File: config.mk
export PLATFORM = ihp-sg13g2
export DESIGN_NAME = sccb_phase3_writer
export DESIGN_NICKNAME = d
export VERILOG_FILES = /design/src/rtl/sccb_phase3_writer.sv
export SDC_FILE = /design/constraint.sdc
export NUM_CORES = 1
export LEC_CHECK = 0
export BUFFER_PORTS_ARGS = -buffer_cell sg13g2_buf_4
export CAP_MARGIN = 15
export CORE_ASPECT_RATIO = 1.75
export CORE_MARGIN = 25
export CORE_UTILIZATION = 58
export DETAILED_ROUTE_END_ITERATION = 16
export PLACE_DENSITY_LB_ADDON = 0.2
export SLEW_MARGIN = 5
export SYNTH_ARGS = -nofsm -noshare
export SYNTH_HDL_FRONTEND = slang
export SYNTH_SLANG_ARGS = --single-unit
File: constraint.sdc
create_clock -name clk -period 1.25 [get_ports clk]
set_input_delay 0.25 -clock clk [delete_from_list [all_inputs] [get_ports clk]]
set_output_delay 0.25 -clock clk [all_outputs]
set_load 0.05 [all_outputs]
File: src/rtl/sccb_phase3_writer.sv
// SCCB three-phase write master: START, device address, register address, data, STOP.
// One write per edge of the toggle-type send input; ACK slots are driven high and never sampled.
module sccb_phase3_writer #(
    parameter int unsigned CLK_DIV  = 125,
    parameter logic [7:0]  DEV_ADDR = 8'h34
) (
    input  logic       clk,
    input  logic       rst_n,
    input  logic       send,
    input  logic [7:0] address,
    input  logic [7:0] value,
    output logic       SCL,
    output logic       SDA,
    output logic       busy
);

    typedef enum logic [1:0] {IDLE, START, BIT, STOP} state_t;

    state_t      state, state_nx;
    logic        send_q;
    logic        request;
    logic [15:0] div_cnt;
    logic        tick;
    logic [1:0]  quarter;
    logic [3:0]  bit_cnt;
    logic [1:0]  byte_cnt;
    logic [7:0]  addr_q;
    logic [7:0]  value_q;
    logic [7:0]  cur_byte;
    logic [2:0]  bit_idx;
    logic        last_quarter;

    // No reset here: send_q follows send on every edge, so releasing rst_n never looks like a toggle.
    always_ff @(posedge clk) begin
        send_q <= send;
    end

    assign request      = (send != send_q);
    assign tick         = (div_cnt == 16'(CLK_DIV - 1));
    assign last_quarter = tick && (quarter == 2'd3);

    always_ff @(posedge clk or negedge rst_n) begin
        if (!rst_n) begin
            state    <= IDLE;
            div_cnt  <= '0;
            quarter  <= '0;
            bit_cnt  <= '0;
            byte_cnt <= '0;
            addr_q   <= '0;
            value_q  <= '0;
        end else begin
            state <= state_nx;
            if (state == IDLE) begin
                div_cnt  <= '0;
                quarter  <= '0;
                bit_cnt  <= '0;
                byte_cnt <= '0;
                if (request) begin
                    addr_q  <= address;
                    value_q <= value;
                end
            end else if (tick) begin
                div_cnt <= '0;
                quarter <= quarter + 2'd1;
                if (state == BIT && quarter == 2'd3) begin
                    if (bit_cnt == 4'd8) begin
                        bit_cnt  <= '0;
                        byte_cnt <= (byte_cnt == 2'd2) ? 2'd0 : byte_cnt + 2'd1;
                    end else begin
                        bit_cnt <= bit_cnt + 4'd1;
                    end
                end
            end else begin
                div_cnt <= div_cnt + 16'd1;
            end
        end
    end

    always_comb begin
        state_nx = state;
        case (state)
            IDLE:  if (request) state_nx = START;
            START: if (last_quarter) state_nx = BIT;
            BIT:   if (last_quarter && bit_cnt == 4'd8 && byte_cnt == 2'd2) state_nx = STOP;
            STOP:  if (last_quarter) state_nx = IDLE;
            default: state_nx = IDLE;
        endcase
    end

    always_comb begin
        case (byte_cnt)
            2'd0:    cur_byte = DEV_ADDR;
            2'd1:    cur_byte = addr_q;
            default: cur_byte = value_q;
        endcase
        bit_idx = 3'd7 - bit_cnt[2:0];
    end

    // Outputs decode straight from registered state, so SDA moves exactly when a bit's Q0 begins.
    always_comb begin
        SCL  = 1'b1;
        SDA  = 1'b1;
        busy = 1'b1;
        case (state)
            IDLE: busy = 1'b0;
            START: SDA = ~quarter[1];
            BIT: begin
                SCL = quarter[1];
                SDA = (bit_cnt == 4'd8) ? 1'b1 : cur_byte[bit_idx];
            end
            STOP: begin
                SCL = quarter[1];
                SDA = (quarter == 2'd3);
            end
            default: busy = 1'b0;
        endcase
    end

endmodule

==> load_flow_metrics.sql, run 1 <==
INSERT INTO impl_metrics (metric_group, metric, value, unit) VALUES
('grt', 'global_route.peak_usage_layer', 'Metal2', ''),
('synth', 'synth_cells', '214', ''),
('clocking', 'tritoncts_clock_tree', 'done', ''),
('floorplan', 'coreArea', '6500', 'um^2'),
('worst_setup_path', 'crit_top_cell', 'a22oi_1', ''),
('floorplan', 'top_level_ports', '22', ''),
('layout', 'final.fill_count', '311', ''),
('routing', 'drc', '0', ''),
('timing', 'finalHoldViolCount', '0', ''),
('layout', 'post_route_cells_drive_above_1_share', '0.223', ''),
('worst_setup_path', 'worst-path-max-fanout', '6', ''),
('synth', 'netlist_top_cells_area', 'dfrbpq_1, mux2_1, nor2_1, xor2_1, nand2_1', ''),
('grt', 'globalRouteTotalUtil', '0.0601', ''),
('grt', 'via_count_of_the_first_global_routing_pass', '1768', ''),
('outcome', 'status', 'complete, but fails checks', ''),
('routing', 'detail_route.vias_per_cell', '6.50', ''),
('floorplan', 'initial_core_util', '0.604', ''),
('pwr', 'power.density', '529', 'nW/um^2'),
('floorplan', 'tap_count', '0', ''),
('worst_hold_path', 'hp-class', 'input port to flip-flop', ''),
('worst_setup_path', 'cp_cell_sequence', 'nor2b_2, a22oi_1, a221oi_1, a21oi_1, a22oi_1, buf_8', ''),
('timing', 'postLayoutSetupSlackWorst', '-0.294', 'ns'),
('timing', 'final_number_of_setup_violating_endpoints', '1', ''),
('place', 'detailed_place_hpwl', '5720', 'um'),
('synth', 'postSynth.topFlopCell', 'dfrbpq_1', ''),
('timing', 'period_share', '1.24', ''),
('timing', 'final_period_minus_worst_setup_slack', '1.54', 'ns'),
('worst_setup_path', 'worst_path_dominant_cell_family', 'compound AO/OA/AOI/OAI gates', ''),
('worst_setup_path', 'cp-end-kind', 'output port', ''),
('grt', 'grt_antenna_before_repair', '0', ''),
('grt', 'gr-usage-metal2', '0.176', ''),
('place', 'port_buffer_count', '21', ''),
('pwr', 'total_leakage_power', '0.139', 'uW'),
('timing', 'largest_clock_skew_in_the_final_design', '0.00311', 'ns'),
('layout', 'num_antenna_cells', '0', ''),
('timing', 'accumulated_negative_setup_slack', '-0.294', 'ns'),
('layout', 'area_growth', '19.3', '%'),
('clocking', 'clock_sinks', '43', ''),
('outcome', 'failed_checks', 'negative setup slack', ''),
('pwr', 'power.ir.vdd_worst', '3.50', 'mV'),
('layout', 'multiInputGateArea', '1750', 'um^2'),
('routing', 'routed_wl', '7360', 'um'),
('layout', 'layout.cells.non_filler', '278', ''),
('timing', 'timing_worst_slew_pin_value', '0.276', 'ns'),
('timing', 'unrepaired_setup_endpoints_after_global_routing', 'yes', ''),
('routing', 'drt-wirelength-per-cell', '26.5', 'um'),
('synth', 'post_synth_num_cell_types', '33', ''),
('place', 'routabilityCongestion', '0.485', ''),
('grt', 'grt_util_metal4', '0.00390', ''),
('layout', 'mostFrequentLayoutCells', 'dfrbpq_1, buf_4, buf_1', ''),
('synth', 'synth_sequential_area_ratio', '0.536', ''),
('clocking', 'ctsLongestPathBuffers', '2', ''),
('clocking', 'reg_clk_slew_reported_paths', '0.04', 'ns'),
('worst_setup_path', 'worst_setup_path_start_kind', 'flip-flop', ''),
('synth', 'ys_seq_elements', '43', ''),
('clocking', 'htreeDepth', '3', ''),
('layout', 'layout_commonest_cell', 'dfrbpq_1', ''),
('floorplan', 'dieArea', '17800', 'um^2'),
('grt', 'overflow', '0', ''),
('layout', 'post-route-util', '0.720', ''),
('routing', 'number_of_antenna_violating_nets_in_the_routed_design', '0', ''),
('run', 'maxCapViolations', '0', ''),
('synth', 'synth_largest_type_area_fraction', '0.536', ''),
('clocking', 'cts-root-buf', 'buf_4', ''),
('worst_setup_path', 'critPathSlowestCell', 'dfrbpq_2', ''),
('floorplan', 'floorplan.rows', '28', ''),
('clocking', 'cts_buffers', '9', ''),
('synth', 'synth.largest_area_cell', 'dfrbpq_1', ''),
('worst_setup_path', 'path_buf_inv', '1', ''),
('routing', 'firstDrtPassIters', '5', ''),
('grt', 'global_route_wire_length_before_repair', '11700', 'um');
[through the flow]
step | instance area (um^2) | power [uW] | hold slack, ns | setup slack [ns]
finish | 4680 | 2480 | 0.113 | -0.294
global route | 4680 | 2550 | 0.0847 | -0.363
CTS | 4590 | 2490 | 0.106 | -0.240
detailed placement | 4410 | 1920 | 0.309 | 0.0159
global placement | 4410 | 1920 | 0.310 | 0.0303
floorplan | 3940 | 1870 | 0.282 | 0.00247
[flip-flops by register name, indices dropped and copies added (netlist names)]
name	flops
value_q	8
state	2
quarter	2
send_q	1
addr_q	8
bit_cnt	4
div_cnt	16
byte_cnt	2
[metal layers]
metal | vias to the layer above | routed length (um)
Metal1 | 902 | -
Metal4 | 0 | 564
Metal5 | - | 0
Metal2 | 826 | 4370
Metal3 | 78 | 2430
[cell usage after synthesis, drive strengths merged, types with 7 or more instances]
master	instances
a21oi	7
buf	8
dfrbpq	43
inv	9
mux2	16
nand2	22
nand3	9
nor2	26
nor4	7
o21ai	10
xnor2	7
xor2	11
[worst register-to-register path, stage by stage (launching register included)]
cell and delay [ns]:
dfrbpq_2 0.20, nor4_2 0.15, nand4_1 0.13, buf_4 0.13
nor3_1 0.25, o21ai_1 0.13, or2_1 0.12
[worst paths after layout]
| path | end | from | cells past startpoint |
|---|---|---|---|
| hold / removal | send_q | send | 1 |
| setup reg to reg | byte_cnt[0] | div_cnt[13] | 6 |
| max in group asynchronous | quarter[0] | rst_n | 3 |
| setup / recovery | SDA | byte_cnt[0] | 6 |
| hold reg to reg | addr_q[4] | addr_q[4] | 1 |
| min in group asynchronous | addr_q[7] | rst_n | 1 |
[power by group]
group          switching [uW]  internal (uW)
Clock                     304            276
Sequential              0.384           1840
Combinational            24.9           31.1
[final cells by class]
class	count	share of cell area
tie	1	0.00155
clock inverter	5	0.00581
timing repair buffer	58	0.128
clock buffer	9	0.0279
multi-input combinational	153	0.373
inverter	9	0.0108
sequential	43	0.453
[cells by family after synthesis]
group	synth area share
AOI/OAI and AO/OA	0.0919
xor gates and xnor gates	0.0665
buffers and inverters	0.0323
DFF	0.536
muxes	0.0739
other	0.00185
and+or+nand+nor	0.197
[what timing repair did]
item | 4_1_cts | 5_1_grt
hold buffers | 0 | 0
setup endpoints to repair | 2 | 9
gates cloned | 0 | 0
resized for setup | 1 | 15
setup buffers | 1 | 4
pin swaps | 0 | 6
endpoints found under the hold margin | 0 | 0
Note: power is estimated with default switching activity, not from simulation.
==> inputs of run 2 (changes only) <==
--- a/config.mk
+++ b/config.mk
@@ -8,9 +8,9 @@
 export BUFFER_PORTS_ARGS = -buffer_cell sg13g2_buf_4
 export CAP_MARGIN = 15
 export CORE_ASPECT_RATIO = 1.75
-export CORE_MARGIN = 25
 export CORE_UTILIZATION = 58
 export DETAILED_ROUTE_END_ITERATION = 16
+export MAX_ROUTING_LAYER = Metal4
 export PLACE_DENSITY_LB_ADDON = 0.2
 export SLEW_MARGIN = 5
 export SYNTH_ARGS = -nofsm -noshare
==> run 2 against run 1 <==
  * The flow still finishes with violations (negative setup slack)
  * Critical endpoint unchanged
  * Sequential power about the same
  * Global-route usage up 5.1 points
  * Sequential share of layout area down 0.49 points
  * Non-clock buffer count up 6
  * Power down 0.32%
  * First-iteration DRC count down 37%
==> load_flow_metrics.sql, run 2 (synthesis results as in run 1) <==
INSERT INTO impl_metrics (metric_group, metric, value, unit) VALUES
('outcome', 'failed_checks', 'negative setup slack', ''),
('timing', 'final_period_minus_worst_setup_slack', '1.49', 'ns'),
('pwr', 'total_net_switching_power', '324', 'uW'),
('clocking', 'clock_sinks', '43', ''),
('timing', 'postLayoutSetupSlackWorst', '-0.244', 'ns'),
('timing', 'drv_fanout', '0', ''),
('timing', 'final-max-slew-violation-count', '0', ''),
('timing', 'period_share', '1.20', ''),
('timing', 'timing.slew.headroom', '0.911', ''),
('grt', 'global_route_wire_length_before_repair', '11700', 'um'),
('layout', 'reg_top3', 'div_cnt: 16 flops, addr_q: 8 flops, value_q: 8 flops', ''),
('pwr', 'power_report.internal_total', '2150', 'uW'),
('run', 'maxCapViolations', '0', ''),
('layout', 'largest_reg_flops', '16', ''),
('floorplan', 'coreArea', '6550', 'um^2'),
('pwr', 'power.density', '524', 'nW/um^2'),
('routing', 'drt-wirelength-per-cell', '24.8', 'um'),
('clocking', 'cts.hold.buffers_added', '0', ''),
('layout', 'mostFrequentLayoutCells', 'dfrbpq_1, buf_1, buf_4', ''),
('worst_hold_path', 'worst_hold_path.num_cells', '1', ''),
('worst_setup_path', 'worst-path-max-fanout', '6', ''),
('grt', 'grt_antenna_before_repair', '0', ''),
('layout', 'layout_commonest_cell', 'dfrbpq_1', ''),
('pwr', 'relative_contribution_of_combinational_cells_to_total_power', '0.023', ''),
('floorplan', 'tap_count', '0', ''),
('place', 'detailed_place_hpwl', '5590', 'um'),
('clocking', 'clk-insertion-delay-late', '0.23', 'ns'),
('routing', 'detail_route.vias_per_cell', '6.39', ''),
('layout', 'num_antenna_cells', '0', ''),
('grt', 'globalRouteTotalUtil', '0.111', ''),
('grt', 'via_count_of_the_first_global_routing_pass', '1839', ''),
('routing', 'routed_wl', '7050', 'um'),
('timing', 'timing_worst_slew_pin_value', '0.222', 'ns'),
('place', 'port_buffer_count', '21', ''),
('timing', 'unrepaired_setup_endpoints_after_global_routing', 'yes', ''),
('timing', 'largest_clock_skew_in_the_final_design', '0.00286', 'ns'),
('timing', 'final_number_of_setup_violating_endpoints', '1', ''),
('worst_setup_path', 'cp_data_arrival_time', '1.24', 'ns'),
('clocking', 'reg_clk_slew_reported_paths', '0.04', 'ns'),
('floorplan', 'dieArea', '14000', 'um^2'),
('layout', 'nets', '300', ''),
('routing', 'drc', '0', ''),
('floorplan', 'floorplan.rows', '28', ''),
('clocking', 'htreeDepth', '3', ''),
('clocking', 'tritoncts_clock_tree', 'done', ''),
('place', 'routabilityCongestion', '0.610', ''),
('routing', 'number_of_antenna_violating_nets_in_the_routed_design', '0', ''),
('pwr', 'total_leakage_power', '0.144', 'uW'),
('grt', 'overflow', '0', ''),
('worst_setup_path', 'timing_worst_setup_path_type', 'flip-flop to output port', ''),
('timing', 'finalHoldViolCount', '0', ''),
('layout', 'fin_area', '4710', 'um^2'),
('routing', 'metal3_wirelength', '2370', 'um'),
('layout', 'max_flop_register', 'div_cnt', ''),
('floorplan', 'top_level_ports', '22', ''),
('worst_hold_path', 'hp-class', 'input port to flip-flop', ''),
('outcome', 'status', 'complete, but fails checks', ''),
('worst_setup_path', 'worst_setup_path_start_kind', 'flip-flop', ''),
('pwr', 'power.clock.fraction', '0.233', ''),
('worst_setup_path', 'critical_path_required', '1.00', 'ns'),
('clocking', 'ctsLongestPathBuffers', '2', ''),
('floorplan', 'die_h', '144', 'um'),
('pwr', 'power_switching_share', '0.131', ''),
('layout', 'area_growth', '20.0', '%'),
('routing', 'route.layer.metal2.wl', '4140', 'um'),
('routing', 'drt_iter0_markers', '123', ''),
('clocking', 'cts-root-buf', 'buf_4', ''),
('routing', 'dr_total_vias', '1816', ''),
('worst_setup_path', 'cp-end-kind', 'output port', ''),
('floorplan', 'die_width', '97.2', 'um'),
('pwr', 'design_power_total', '2470', 'uW'),
('clocking', 'cts_buffers', '9', ''),
('pwr', 'power.ir.vdd_worst', '5.55', 'mV'),
('floorplan', 'initial_core_util', '0.599', ''),
('grt', 'grt_start_max_net_pins', '9', ''),
('layout', 'post_route_cells_drive_above_1_share', '0.204', ''),
('timing', 'max_clock_freq', '669', 'MHz'),
('place', 'detailed_place.area', '4430', 'um^2'),
('worst_setup_path', 'r2r_cells', '5', ''),
('routing', 'firstDrtPassIters', '4', ''),
('pwr', 'sequentialPowerShare', '0.745', ''),
('routing', 'metal4RoutedLength', '535', 'um');
==> run 2: stage by stage <==
step	hold WS [ns]	setup slack, ns	utilization	setup TNS, ns	std cells
after floorplan	0.282	0.00247	-	0	214
after global placement	0.310	0.00697	0.677	0	262
after detailed placement	0.309	-0.00331	0.677	-0.00331	262
after CTS	0.100	-0.256	0.706	-0.256	279
after global routing	0.0833	-0.329	0.719	-0.342	284
final	0.114	-0.244	0.719	-0.244	284
==> run 2: area by class of cell <==
cell class              count  area (um^2)
fillers                   294         1840
inverters                   9         50.8
flip-flops and latches     43         2110
repair buffers             64          657
multi-input cells         153         1730
clock inverters             5         27.2
tie cells                   1         7.26
clock buffers               9          131
==> run 2: metal layers <==
layer   vias up  part of all wire  GRT usage
Metal1      921                 -          -
Metal2      808              0.59      0.243
Metal3       87              0.34     0.0923
Metal4        0             0.076    0.00580
Metal5        -                 0          -
==> run 2: timing repair <==
item / CTS / global route
pin swaps: 4 / 8
gates resized for setup: 1 / 10
setup endpoints to repair: 1 / 10
setup buffers: 3 / 5
cloned: 0 / 0
==> run 2: power groups by stage <==
stage          sequential [uW]  clock (uW)  combinational [uW]
6_report                  1840         575                56.1
5_1_grt                   1840         646                61.1
3_3_place_gp              1860           0                55.0
2_1_floorplan             1860           0                2.42
4_1_cts                   1840         589                56.9
3_5_place_dp              1860           0                56.7
==> run 2: path summary, 6_finish.rpt <==
| kind | start | to | slack (ns) |
|---|---|---|---|
| worst max-delay path | byte_cnt[0] | SDA | -0.24 |
| worst min-delay path | send | send_q | 0.11 |
| worst max register to register | quarter[0] | bit_cnt[3] | 0.06 |
| worst min register to register | value_q[2] | value_q[2] | 0.32 |
| max in group asynchronous | rst_n | div_cnt[7] | 0.63 |
| min in group asynchronous | rst_n | bit_cnt[2] | 0.23 |
==> run 2: critical path: stages, from the launching register on <==
cell and delay, ns:
dfrbpq_2 0.19, nor2b_2 0.16, buf_2 0.12, a221oi_1 0.07, or3_1 0.18, a21oi_2 0.08
a22oi_1 0.10, buf_8 0.12
==> inputs of run 3 (changes only) <==
--- a/config.mk
+++ b/config.mk
@@ -11,7 +11,7 @@
 export CORE_UTILIZATION = 58
 export DETAILED_ROUTE_END_ITERATION = 16
 export MAX_ROUTING_LAYER = Metal4
-export PLACE_DENSITY_LB_ADDON = 0.2
+export PLACE_DENSITY = 0.86
 export SLEW_MARGIN = 5
 export SYNTH_ARGS = -nofsm -noshare
 export SYNTH_HDL_FRONTEND = slang
==> run 3 against run 2 <==
  * The flow still finishes with violations (negative setup slack)
  * Clock-buffer cell count increased by 2
  * Via count shrank 5.3%
  * Largest cell class unchanged
  * Sequential cell count is the same
  * Sequential share of layout area increased by 0.12 points
==> load_flow_metrics.sql, run 3 (synthesis results as in run 1) <==
INSERT INTO impl_metrics (metric_group, metric, value, unit) VALUES
('outcome', 'status', 'complete, but fails checks', ''),
('outcome', 'failed_checks', 'negative setup slack', ''),
('run', 'maxCapViolations', '0', ''),
('pwr', 'power.ir.vdd_worst', '3.40', 'mV'),
('worst_hold_path', 'hp-class', 'input port to flip-flop', ''),
('layout', 'num_antenna_cells', '0', ''),
('worst_setup_path', 'worst_setup_path_start_kind', 'flip-flop', ''),
('worst_setup_path', 'critPathSlowestCell', 'dfrbpq_2', ''),
('grt', 'grt_antenna_before_repair', '0', ''),
('layout', 'nets', '294', ''),
('worst_hold_path', 'worst_hold_path.num_cells', '1', ''),
('routing', 'firstDrtPassIters', '4', ''),
('timing', 'timing.slew.headroom', '0.919', ''),
('worst_setup_path', 'worst_path_dominant_cell_family', 'compound AO/OA/AOI/OAI gates', ''),
('worst_setup_path', 'critical_path.max_stage_delay', '0.19', 'ns'),
('routing', 'drt_iter0_markers', '215', ''),
('pwr', 'total_leakage_power', '0.142', 'uW'),
('routing', 'number_of_antenna_violating_nets_in_the_routed_design', '0', ''),
('clocking', 'clock_sinks', '43', ''),
('place', 'routabilityCongestion', '0.595', ''),
('floorplan', 'dieArea', '14000', 'um^2'),
('timing', 'postLayoutSetupSlackWorst', '-0.225', 'ns'),
('layout', 'area_growth', '19.7', '%'),
('clocking', 'clk-insertion-delay-late', '0.23', 'ns'),
('layout', 'post-route-util', '0.718', ''),
('worst_setup_path', 'worst-path-max-fanout', '7', ''),
('floorplan', 'top_level_ports', '22', ''),
('floorplan', 'die_width', '97.2', 'um'),
('clocking', 'reg_clk_slew_reported_paths', '0.04', 'ns'),
('worst_setup_path', 'cp_cell_sequence', 'nor2b_2, a22oi_1, a221oi_1, a21oi_1, a22oi_1, buf_8', ''),
('floorplan', 'tap_count', '0', ''),
('clocking', 'cts.hold.buffers_added', '0', ''),
('timing', 'max_clock_freq', '678', 'MHz'),
('floorplan', 'floorplan.rows', '28', ''),
('layout', 'reg_top3', 'div_cnt: 16 flops, addr_q: 8 flops, value_q: 8 flops', ''),
('timing', 'finalHoldViolCount', '0', ''),
('pwr', 'power.density', '529', 'nW/um^2'),
('grt', 'overflow', '0', ''),
('timing', 'final-max-slew-violation-count', '0', ''),
('routing', 'routed_wl', '6380', 'um'),
('floorplan', 'coreArea', '6550', 'um^2'),
('timing', 'final_period_minus_worst_setup_slack', '1.47', 'ns'),
('grt', 'via_count_of_the_first_global_routing_pass', '1663', ''),
('worst_setup_path', 'r2r_cells', '5', ''),
('worst_setup_path', 'crit_top_cell', 'a22oi_1', ''),
('layout', 'multiInputGateArea', '1740', 'um^2'),
('layout', 'layout_commonest_cell', 'dfrbpq_1', ''),
('layout', 'final.fill_count', '299', ''),
('clocking', 'htreeDepth', '3', ''),
('routing', 'metal4RoutedLength', '396', 'um'),
('grt', 'globalRouteTotalUtil', '0.0978', ''),
('routing', 'drc', '0', ''),
('timing', 'final_number_of_setup_violating_endpoints', '1', ''),
('grt', 'global_route_wire_length_before_repair', '10200', 'um'),
('place', 'detailed_place_hpwl', '5030', 'um'),
('grt', 'grt_start_max_net_pins', '9', ''),
('routing', 'route.layer.metal2.wl', '3820', 'um'),
('timing', 'period_share', '1.18', ''),
('timing', 'largest_clock_skew_in_the_final_design', '0.00540', 'ns'),
('clocking', 'ctsLongestPathBuffers', '2', ''),
('worst_setup_path', 'timing_worst_setup_path_type', 'flip-flop to output port', ''),
('layout', 'mostFrequentLayoutCells', 'dfrbpq_1, buf_4, buf_1', ''),
('timing', 'unrepaired_setup_endpoints_after_global_routing', 'yes', ''),
('clocking', 'cts-root-buf', 'buf_4', ''),
('timing', 'accumulated_negative_setup_slack', '-0.225', 'ns'),
('layout', 'post_route_cells_drive_above_1_share', '0.211', ''),
('worst_setup_path', 'cp_data_arrival_time', '1.22', 'ns'),
('floorplan', 'initial_core_util', '0.599', ''),
('clocking', 'tritoncts_clock_tree', 'done', ''),
('layout', 'largest_reg_flops', '16', ''),
('worst_setup_path', 'logic_depth_of_the_worst_setup_path_including_buffers', '6', ''),
('place', 'dpl_worst_slack', '0.0109', 'ns'),
('routing', 'detail_route.vias_per_cell', '6.14', ''),
('layout', 'max_flop_register', 'div_cnt', ''),
('floorplan', 'die_h', '144', 'um'),
('routing', 'metal3_wirelength', '2170', 'um'),
('worst_setup_path', 'path_buf_inv', '1', ''),
('layout', 'regArea', '2110', 'um^2'),
('timing', 'drv_fanout', '0', ''),
('worst_setup_path', 'critical_path_required', '1.00', 'ns'),
('timing', 'timing_worst_slew_pin_value', '0.204', 'ns'),
('routing', 'dr_total_vias', '1720', ''),
('routing', 'drt-wirelength-per-cell', '22.8', 'um'),
('place', 'port_buffer_count', '21', ''),
('timing', 'whs', '0.113', 'ns'),
('clocking', 'cts_buffers', '9', ''),
('worst_setup_path', 'cp-end-kind', 'output port', '');
run 3: power by group:
part / switching (uW) / total (uW) / internal (uW)
Combinational: 23.3 / 54.9 / 31.5
Sequential: 0.346 / 1840 / 1840
Clock: 301 / 595 / 294
run 3: final cells by class:
type | instances | share of cell area
timing repair buffer | 58 | 0.132
tie | 1 | 0.00154
clock inverter | 5 | 0.00579
multi-input combinational | 153 | 0.370
clock buffer | 11 | 0.0309
sequential | 43 | 0.449
inverter | 9 | 0.0108
run 3: per-stage QoR:
step	cells	power [uW]	instance area (um^2)
after floorplan	214	1870	3940
final	280	2490	4700
after CTS	279	2500	4640
after global placement	261	1920	4440
after detailed placement	261	1920	4440
after global routing	280	2560	4700
run 3: worst paths after layout:
kind	from	end	slack (ns)
setup / recovery	byte_cnt[0]	SDA	-0.22
hold / removal	send	send_q	0.11
max in group asynchronous	rst_n	div_cnt[0]	0.66
setup reg to reg	quarter[0]	bit_cnt[3]	0.09
hold reg to reg	value_q[2]	value_q[2]	0.32
min in group asynchronous	rst_n	addr_q[1]	0.22
run 3: timing repair:
action / 4_1_cts / 5_1_grt
pin swaps: 1 / 5
gates resized for setup: 2 / 10
setup buffers: 2 / 1
endpoints found under the setup margin: 1 / 10
run 3: per-layer routing:
| layer | track usage | share of wire |
|---|---|---|
| Metal5 | - | 0 |
| Metal4 | 0.00362 | 0.062 |
| Metal3 | 0.0799 | 0.34 |
| Metal2 | 0.216 | 0.60 |
run 3: worst register-to-register path: cells and delay by family, from the launching register on:
family           cells  stage delay [ns]
AND/OR/NAND/NOR      3             0.52
flip-flops           1             0.22
AO/OA/AOI/OAI        2             0.31
